**config.mk**
```make
export PLATFORM = ihp-sg13g2
export DESIGN_NAME = id_control_path
export DESIGN_NICKNAME = d
export VERILOG_FILES = /design/src/rtl/id_control_path.sv
export SDC_FILE = /design/constraint.sdc
export NUM_CORES = 1
export LEC_CHECK = 0
export BUFFER_PORTS_ARGS = -buffer_cell sg13g2_buf_1
export CAP_MARGIN = 10
export CELL_PAD_IN_SITES_DETAIL_PLACEMENT = 0
export CELL_PAD_IN_SITES_GLOBAL_PLACEMENT = 1
export CORE_MARGIN = 20
export CORE_UTILIZATION = 28
export CTS_CLUSTER_SIZE = 5
export DETAILED_ROUTE_END_ITERATION = 16
export HOLD_SLACK_MARGIN = 0.15
export PLACE_DENSITY = 0.88
export SYNTH_ARGS = -nofsm -noshare
export SYNTH_HDL_FRONTEND = slang
export SYNTH_SLANG_ARGS = --single-unit
```
**constraint.sdc**
```tcl
create_clock -name clk -period 1.65 [get_ports clk]
set_input_delay 0 -clock clk [delete_from_list [all_inputs] [get_ports clk]]
set_output_delay 0 -clock clk [all_outputs]
set_load 0.05 [all_outputs]
```
**src/rtl/id_control_path.sv**
```systemverilog
// ID-stage control path: PC+4 adder, instruction decode with bubble mux,
// and the ID/EX control latch feeding the execute stage.
module id_control_path (
    input  logic        clk,
    input  logic        reset,
    input  logic [31:0] pc_current,
    output logic [31:0] pc_plus_4,
    input  logic [31:0] instruction,
    input  logic        mux_select,
    output logic        reg_write_enable,
    output logic        mem_write_enable,
    output logic        mem_to_reg_select,
    output logic        alu_source_select,
    output logic        status_bit,
    output logic [1:0]  alu_operation,
    output logic        pc_source_select,
    output logic        ex_reg_write_enable,
    output logic        ex_mem_write_enable,
    output logic        ex_mem_to_reg_select,
    output logic        ex_alu_source_select,
    output logic [1:0]  ex_alu_operation
);

    logic       decRegWrite;
    logic       decMemWrite;
    logic       decMemToReg;
    logic       decAluSrc;
    logic       decStatus;
    logic [1:0] decAluOp;
    logic       decPcSrc;

    logic       exRegWrite_q, exRegWrite_d;
    logic       exMemWrite_q, exMemWrite_d;
    logic       exMemToReg_q, exMemToReg_d;
    logic       exAluSrc_q,   exAluSrc_d;
    logic [1:0] exAluOp_q,    exAluOp_d;

    assign pc_plus_4 = pc_current + 32'd4;

    always_comb begin
        decRegWrite = 1'b0;
        decMemWrite = 1'b0;
        decMemToReg = 1'b0;
        decAluSrc   = 1'b0;
        decStatus   = 1'b0;
        decAluOp    = 2'b00;
        decPcSrc    = 1'b0;
        // The all-zero word and the unconditional (cond = 1111) space are NOPs.
        if ((instruction != 32'd0) && (instruction[31:28] != 4'hF)) begin
            case (instruction[27:26])
                2'b00: begin
                    case (instruction[24:21])
                        4'b0000, 4'b0010, 4'b0100, 4'b1100: begin
                            decRegWrite = 1'b1;
                            decAluSrc   = instruction[25];
                            decStatus   = instruction[20];
                            case (instruction[24:21])
                                4'b0000: decAluOp = 2'b10;
                                4'b0010: decAluOp = 2'b01;
                                4'b0100: decAluOp = 2'b00;
                                default: decAluOp = 2'b11;
                            endcase
                        end
                        4'b1010: begin
                            decAluSrc = instruction[25];
                            decStatus = 1'b1;
                            decAluOp  = 2'b01;
                        end
                        default: ;
                    endcase
                end
                2'b01: begin
                    // I = 0 selects the 12-bit immediate offset; U chooses add or subtract.
                    decAluSrc = ~instruction[25];
                    decAluOp  = instruction[23] ? 2'b00 : 2'b01;
                    if (instruction[20]) begin
                        decRegWrite = 1'b1;
                        decMemToReg = 1'b1;
                    end else begin
                        decMemWrite = 1'b1;
                    end
                end
                2'b10: begin
                    if (instruction[25]) begin
                        decPcSrc    = 1'b1;
                        decAluSrc   = 1'b1;
                        decRegWrite = instruction[24];
                    end
                end
                default: ;
            endcase
        end
    end

    always_comb begin
        reg_write_enable  = 1'b0;
        mem_write_enable  = 1'b0;
        mem_to_reg_select = 1'b0;
        alu_source_select = 1'b0;
        status_bit        = 1'b0;
        alu_operation     = 2'b00;
        pc_source_select  = 1'b0;
        if (!mux_select) begin
            reg_write_enable  = decRegWrite;
            mem_write_enable  = decMemWrite;
            mem_to_reg_select = decMemToReg;
            alu_source_select = decAluSrc;
            status_bit        = decStatus;
            alu_operation     = decAluOp;
            pc_source_select  = decPcSrc;
        end
    end

    assign exRegWrite_d = reg_write_enable;
    assign exMemWrite_d = mem_write_enable;
    assign exMemToReg_d = mem_to_reg_select;
    assign exAluSrc_d   = alu_source_select;
    assign exAluOp_d    = alu_operation;

    always_ff @(posedge clk or negedge reset) begin
        if (!reset) begin
            exRegWrite_q <= 1'b0;
            exMemWrite_q <= 1'b0;
            exMemToReg_q <= 1'b0;
            exAluSrc_q   <= 1'b0;
            exAluOp_q    <= 2'b00;
        end else begin
            exRegWrite_q <= exRegWrite_d;
            exMemWrite_q <= exMemWrite_d;
            exMemToReg_q <= exMemToReg_d;
            exAluSrc_q   <= exAluSrc_d;
            exAluOp_q    <= exAluOp_d;
        end
    end

    assign ex_reg_write_enable  = exRegWrite_q;
    assign ex_mem_write_enable  = exMemWrite_q;
    assign ex_mem_to_reg_select = exMemToReg_q;
    assign ex_alu_source_select = exAluSrc_q;
    assign ex_alu_operation     = exAluOp_q;

endmodule

```
**ihp-sg13g2_excerpts/config.mk**
```make
# Excerpt of ihp-sg13g2/config.mk
# The design's config.mk overrides what is set with ?=.
export DONT_USE_CELLS += \
sg13g2_lgcp_1 \
sg13g2_sighold \
sg13g2_slgcp_1 \
sg13g2_dfrbp_2
export IO_PLACER_V ?= Metal2
export IO_PLACER_H ?= Metal3
export MIN_ROUTING_LAYER    ?= Metal2
export MAX_ROUTING_LAYER    ?= Metal5
```
**ihp-sg13g2_excerpts/tech.lef**
```lef
# Excerpt of ihp-sg13g2/lef/sg13g2_tech.lef
LAYER Metal2
  TYPE ROUTING ;
  DIRECTION VERTICAL ;
  PITCH 0.48 ;
  WIDTH 0.20 ;
END Metal2
LAYER Metal3
  TYPE ROUTING ;
  DIRECTION HORIZONTAL ;
  PITCH 0.42 ;
  WIDTH 0.20 ;
END Metal3
LAYER Metal4
  TYPE ROUTING ;
  DIRECTION VERTICAL ;
  PITCH 0.48 ;
  WIDTH 0.20 ;
END Metal4
LAYER Metal5
  TYPE ROUTING ;
  DIRECTION HORIZONTAL ;
  PITCH 0.42 ;
  WIDTH 0.20 ;
END Metal5
# Excerpt of ihp-sg13g2/lef/sg13g2_stdcell.lef
SITE CoreSite
  CLASS CORE ;
  SIZE 0.48 BY 3.78 ;
END CoreSite
```
**ihp-sg13g2_excerpts/setRC.tcl**
```tcl
# Excerpt of ihp-sg13g2/setRC.tcl
# kohm/um and pF/um, for estimates until the routed wires are extracted.
set_layer_rc -layer Metal2 -resistance 2.53519E-03 -capacitance 1.69121E-04
set_layer_rc -layer Metal3 -resistance 1.54329E-03 -capacitance 1.82832E-04
set_layer_rc -layer Metal4 -resistance 6.31424E-04 -capacitance 1.66454E-04
set_layer_rc -layer Metal5 -resistance 6.84051E-04 -capacitance 8.57431E-05
set_wire_rc -signal -resistance 2.07259E-03 -capacitance 1.73072E-04
set_wire_rc -clock -resistance 2.48603E-03 -capacitance 1.44812E-04
```
**ihp-sg13g2_excerpts/cells.lib**
```liberty
/* Parts of the Liberty data used for synthesis and timing (excerpt, values as in the source). It
   holds, for a selection of cell families, the type with the most total area after synthesis. Some
   cells of the worst setup path after layout are included. Some of that path's arcs have their
   delay table, with only the index points near the path's slews and loads. The other tables are
   samples, cut to their first index points. Other cells, attributes and tables are omitted. */
/* ihp-sg13g2/lib/sg13g2_stdcell_typ_1p20V_25C.lib */
library (sg13g2_stdcell_typ_1p20V_25C) {
  delay_model : table_lookup;
  capacitive_load_unit (1,pf);
  leakage_power_unit : "1pW";
  time_unit : "1ns";
  voltage_unit : "1V";
  nom_temperature : 25;
  nom_voltage : 1.2;
  operating_conditions (sg13g2_stdcell_typ_1p20V_25C) {
    process : 1;
    temperature : 25;
    voltage : 1.2;
  }
  power_lut_template (POWER_7x7ds1) {
    variable_1 : input_transition_time;
    variable_2 : total_output_net_capacitance;
  }
  lu_table_template (TIMING_DELAY_7x7ds1) {
    variable_1 : input_net_transition;
    variable_2 : total_output_net_capacitance;
  }
  power_lut_template (passive_POWER_7x1ds1) {
    variable_1 : input_transition_time;
  }
  cell (sg13g2_and4_2) {
    area : 16.3296;
    pin (X) {
      direction : "output";
      function : "(A*B*C*D)";
      max_capacitance : 0.6;
      timing () {
        related_pin : "C";
        timing_sense : positive_unate;
        timing_type : combinational;
        cell_rise (TIMING_DELAY_7x7ds1) {
          index_1 ("0.0186, 0.0966");
          index_2 ("0.001, 0.0468, 0.078");
          values ( \
            "0.164102, 0.26281, 0.310518", \
            "0.193103, 0.292539, 0.340481" \
          );
        }
      }
    }
    pin (A) {
      direction : "input";
      capacitance : 0.00237367;
    }
    pin (B) {
      direction : "input";
      capacitance : 0.00249258;
    }
    pin (C) {
      direction : "input";
      capacitance : 0.00249039;
    }
    pin (D) {
      direction : "input";
      capacitance : 0.0024971;
    }
  }
  cell (sg13g2_buf_1) {
    area : 7.2576;
    pin (X) {
      direction : "output";
      function : "A";
      max_capacitance : 0.3;
      timing () {
        related_pin : "A";
        timing_sense : positive_unate;
        timing_type : combinational;
        cell_fall (TIMING_DELAY_7x7ds1) {
          index_1 ("0.3294, 0.6408, 1.263");
          index_2 ("0.001, 0.0234, 0.039");
          values ( \
            "0.132725, 0.194589, 0.229552", \
            "0.16867, 0.237272, 0.27227", \
            "0.212305, 0.292907, 0.329177" \
          );
        }
      }
    }
    pin (A) {
      direction : "input";
      capacitance : 0.00226339;
    }
  }
  cell (sg13g2_dfrbpq_1) {
    area : 48.9888;
    cell_leakage_power : 510.516;
    pin (Q) {
      direction : "output";
      function : "IQ";
      max_capacitance : 0.3;
    }
    pin (CLK) {
      direction : "input";
      capacitance : 0.00276968;
      internal_power () {
        rise_power (passive_POWER_7x1ds1) {
          index_1 ("0.0186, 0.0966, 0.174");
          values ( \
            "0.0110468, 0.0106605, 0.0106869" \
          );
        }
      }
    }
    pin (D) {
      direction : "input";
      capacitance : 0.00141962;
    }
    pin (RESET_B) {
      direction : "input";
      capacitance : 0.00508666;
    }
    ff (IQ,IQN) {
      clear : "RESET_B'";
      clocked_on : "CLK";
      next_state : "D";
    }
  }
  cell (sg13g2_nand4_1) {
    area : 10.8864;
    pin (Y) {
      direction : "output";
      function : "!(A*B*C*D)";
      max_capacitance : 0.3;
      timing () {
        related_pin : "A";
        timing_sense : negative_unate;
        timing_type : combinational;
        cell_fall (TIMING_DELAY_7x7ds1) {
          index_1 ("0.0186, 0.0966");
          index_2 ("0.001, 0.0234, 0.039, 0.0648");
          values ( \
            "0.0571422, 0.23621, 0.358715, 0.560983", \
            "0.0832838, 0.269501, 0.392465, 0.595222" \
          );
        }
      }
    }
    pin (A) {
      direction : "input";
      capacitance : 0.00287103;
    }
    pin (B) {
      direction : "input";
      capacitance : 0.00301034;
    }
    pin (C) {
      direction : "input";
      capacitance : 0.00302907;
    }
    pin (D) {
      direction : "input";
      capacitance : 0.00299934;
    }
  }
  cell (sg13g2_nor4_1) {
    area : 10.8864;
    cell_leakage_power : 99.7618;
    pin (Y) {
      direction : "output";
      function : "!(A+B+C+D)";
      max_capacitance : 0.3;
      timing () {
        related_pin : "C";
        timing_sense : negative_unate;
        timing_type : combinational;
        cell_rise (TIMING_DELAY_7x7ds1) {
          index_1 ("0.0186, 0.0966");
          index_2 ("0.001, 0.0234");
          values ( \
            "0.0976314, 0.364548", \
            "0.121566, 0.390387" \
          );
        }
      }
    }
    pin (A) {
      direction : "input";
      capacitance : 0.00298675;
    }
    pin (B) {
      direction : "input";
      capacitance : 0.003003;
    }
    pin (C) {
      direction : "input";
      capacitance : 0.00297233;
    }
    pin (D) {
      direction : "input";
      capacitance : 0.00283259;
    }
  }
  cell (sg13g2_xor2_1) {
    area : 14.5152;
    cell_leakage_power : 184.817;
    pin (X) {
      direction : "output";
      function : "(A^B)";
      max_capacitance : 0.3;
      internal_power () {
        related_pin : "B";
        rise_power (POWER_7x7ds1) {
          index_1 ("0.0186, 0.0966");
          index_2 ("0.001, 0.0234");
          values ( \
            "0.00742155, 0.00698425", \
            "0.00669373, 0.00663575" \
          );
        }
      }
    }
    pin (A) {
      direction : "input";
      capacitance : 0.00574527;
    }
    pin (B) {
      direction : "input";
      capacitance : 0.00513561;
    }
  }
}
```
The excerpt's cells in the synthesized netlist:

Instances and area
* dfrbpq_1: number 6, area 293.9 um^2
* xor2_1: number 16, area 232.2 um^2
* nor4_1: number 11, area 119.8 um^2
* nand4_1: number 6, area 65.3 um^2
* and4_2: number 1, area 16.3 um^2
* buf_1: number 2, area 14.5 um^2
* other types (21): number 98, area 1036.0 um^2
* all cells: number 140, area 1778.1 um^2

Cell delays on the worst setup path of the routed design:

Extracted parasitics: loads include the wires, and delays are computed at the effective capacitance, not at the whole load.

* path kind: input -> output
* arrival at the input port: 0.0000 ns

Arc by arc
* buf_1: timing arc A to X, transitions rise to rise, wire delay to the input 0.0000 ns, input transition 0.0001 ns, load capacitance 0.0206 pF, arc delay 0.0991 ns, arrival at the output 0.0991 ns
* and4_2: timing arc C to X, transitions rise to rise, wire delay to the input 0.0002 ns, input transition 0.0910 ns, load capacitance 0.0214 pF, arc delay 0.2352 ns, arrival at the output 0.3345 ns
* nand4_1: timing arc A to Y, transitions rise to fall, wire delay to the input 0.0002 ns, input transition 0.0761 ns, load capacitance 0.0343 pF, arc delay 0.3458 ns, arrival at the output 0.6806 ns
* buf_1: timing arc A to X, transitions fall to fall, wire delay to the input 0.0008 ns, input transition 0.3936 ns, load capacitance 0.0176 pF, arc delay 0.1868 ns, arrival at the output 0.8683 ns
* nor4_1: timing arc C to Y, transitions fall to rise, wire delay to the input 0.0002 ns, input transition 0.0705 ns, load capacitance 0.0073 pF, arc delay 0.1888 ns, arrival at the output 1.0572 ns
* xor2_1: timing arc B to X, transitions rise to rise, wire delay to the input 0.0001 ns, input transition 0.2051 ns, load capacitance 0.0036 pF, arc delay 0.1491 ns, arrival at the output 1.2064 ns
* buf_1: timing arc A to X, transitions rise to rise, wire delay to the input 0.0000 ns, input transition 0.0666 ns, load capacitance 0.0540 pF, arc delay 0.2212 ns, arrival at the output 1.4276 ns

* arrival: 1.4284 ns
* data required time: 1.6500 ns
* path slack: 0.2216 ns

==> impl_results.md <==
- Clock transition time at the flip-flop clock pins of the worst setup and hold paths: 0.03 ns
- Proportion of synthesized chip area in sequential cells: 16.5%
- Number of cells in the design after placement: 247
- Critical Path Source: pc_current[2]
- Depth of the critical timing path with buffers and inverters included: 7
- Standby leakage power: 214 nW
- Antenna violations before repair: 0
- Startpoint types: primary input
- Data arrival at the endpoint of the critical path: 1.43 ns
- Transition time at the pin with the least slew margin: 0.394 ns
- Final Critical Period: 1.43 ns
- Maximum net fanout on the critical path: 7
- Chip width: 120 um
- Port bufs: 108
- Detailed-routing iteration count for the pre-antenna-repair pass: 4
- Final hold slack: 0.159 ns
- Final Hold Violating Endpoints: 0
- H-tree Lvls: 1
- CTS tree: built
- Final Util: 44.8%
- Number of inserted diodes: 0
- Via count: 1318
- Pins over their fanout limit: 0
- DRC violations left: 0
- Row Count: 20
- Gate Count Post-Synth: 140
- Final #Nets: 327
- DRT Wirelength: 6390 um
- Layout area overhead: 50.9%
- Number of nets with antenna violations after routing: 0
- Setup Buffers After CTS: 0
- First-pass GRT wire length: 9450 um
- Cell at the root of the clock tree: buf_4
- Most frequent cells in the layout: buf_1 (111), xor2_1 (16), xnor2_1 (13), nand2_1 (12), inv_1 (12)
- Initial drt markers: 36
- Top-level port count: 113
- Final routed wire length divided by cell count: 24.8 um
- Register bit count reported by yosys: 6
- Status: complete, no violations
- Number of well taps: 0
- Worst Slack Setup Final: 0.222 ns
- Crit-path slowest cell: nand4_1
- Peak supply drop: 2.34 mV
- Final Max Slew Viols: 0
- Area of the mapped netlist: 1780 sq um
- Cell area power density: 204 nW/um^2
- Fin area: 2680 sq um
- Crit path largest cell delay: 0.35 ns
- Detail Placement HPWL: 5770 um
- Via count of the first global-routing pass: 1425
- Worst hold path cell count: 4
- Inserted Clock Buffers: 3
- Fraction of final layout cells with drive strength greater than 1: 4.26%
- Core box area: 5990 sq um
- Total clock sinks: 6
- Mean cell area of the mapped netlist: 12.7 sq um
- Global-route congestion overflow total: 0
- Fmax: 0.700 GHz
- Worst setup path end: pc_plus_4[26]
- Period utilization: 86.6%
- Number of distinct library cell variants in the gate-level netlist after synthesis: 27
- Required time of the critical path: 1.65 ns
- Cells along the critical path: buf_1, and4_2, nand4_1, buf_1, nor4_1, xor2_1, buf_1
- Number of hold buffers added after cts: 8
- Bufs and invs on worst path: 3
- Critical hold path startpoint: instruction[22]
- Maximum number of pins on one net before global-route repair: 9
- Final total negative setup slack: 0 ns
- Deepest clock path buffer count: 2
- Vertical extent of the die: 120 um
- Worst min-delay path category: in2reg
- Family with the most delay on the worst path: simple AND/OR/NAND/NOR gates
- Overall global routing resource usage: 6.00%
- Relative slew slack: 84.3%
- Commonest non-fill, non-tap cell in the layout: buf_1
- Floorplan die area: 14300 sq um
- Count of final setup violators: 0
- Standard cell area after detailed placement: 2510 sq um
- Detailed-routing wirelength on Metal2: 3350 um
- Total Metal3 wirelength after detailed routing: 3020 um
- Final Total Pwr: 0.546 mW
- Initial standard-cell utilization of the core: 29.7%
- Post-Place Worst Slack: 0.220 ns
- Category of the most critical setup path: in2out
- Cell Count, Final, Fillers Out: 258
- Category of the worst setup path capture point: primary output
- Resized Gates After CTS: 0
- Net count after synthesis: 207
- Yosys synthesis warning count: 1
- Crit-path most repeated cell: buf_1
- Max-cap violation count: 0
- RSZ-0062 raised after global routing: false
- Metal4 wirelength from detailed routing: 24 um
- Weighted congestion reported at the end of routability-driven placement: 0.594
- Number of vias per cell: 5.11
==> cells by family (layout without fill, tap and decap cells) <==
group / Yosys count / count (layout) / share of synthesized area, %
and+or+nand+nor: 81 / 81 / 47.0
xor gates and xnor gates: 29 / 29 / 23.7
buffers and inverters: 17 / 135 / 8.37
AOI/OAI and AO/OA: 6 / 6 / 3.37
DFF: 6 / 6 / 16.5
muxes: 1 / 1 / 1.02
==> worst min-delay path: stages <==
cell	delay, ns
buf_1	0.11
nor3_1	0.08
nand3_1	0.05
nor3_1	0.04
==> how the worst min path moves through the flow <==
| stage | to | slack (ns) |
|---|---|---|
| detailed placement | pc_plus_4[1] | 0.0002 |
| finish | ex_alu_operation[1]$_DFF_PN0_ | 0.16 |
| global route | ex_alu_operation[1]$_DFF_PN0_ | 0.18 |
| global placement | pc_plus_4[1] | 0.0002 |
| floorplan | ex_alu_operation[0]$_DFF_PN0_ | 0.1 |
| CTS | ex_alu_operation[1]$_DFF_PN0_ | 0.16 |
==> sequential cells by signal (all words and copies together) (netlist names) <==
name,flops
ex_alu_operation,2
ex_alu_source_select,1
ex_mem_to_reg_select,1
ex_mem_write_enable,1
ex_reg_write_enable,1
==> synthesized netlist by cell type (all sizes together) <==
library cell,number,area [sq um]
a21oi,3,27.2
a221oi,1,14.5
and2,3,27.2
and3,2,25.4
and4,8,118
buf,5,83.5
dfrbpq,6,294
inv,12,65.3
mux2,1,18.1
nand2,12,87.1
nand2b,4,36.3
nand3,9,81.6
nand4,6,65.3
nor2,5,36.3
nor2b,2,18.1
nor3,17,198
nor4,11,120
o21ai,2,18.1
or2,1,9.07
or4,1,14.5
xnor2,13,189
xor2,16,232
==> power by group <==
part	internal [mW]	switching [mW]
clock	0.0661	0.0309
combinational	0.0774	0.168
sequential	0.203	0.000667
total	0.346	0.200
==> routing by layer <==
layer	global-route usage, %	up-vias	share of wire (%)
Metal3	10.0	5	47
Metal4	0	0	0.38
Metal1	-	738	-
Metal5	0	-	0
Metal2	14.5	575	52
==> area by class of cell <==
type / count / area (sq um)
clock buffer: 3 / 43.5
fill: 396 / 3300
inverter: 12 / 65.3
multi-input combinational: 117 / 1340
sequential: 6 / 294
timing repair buffer: 120 / 945
(Power assumes the default switching activity.)
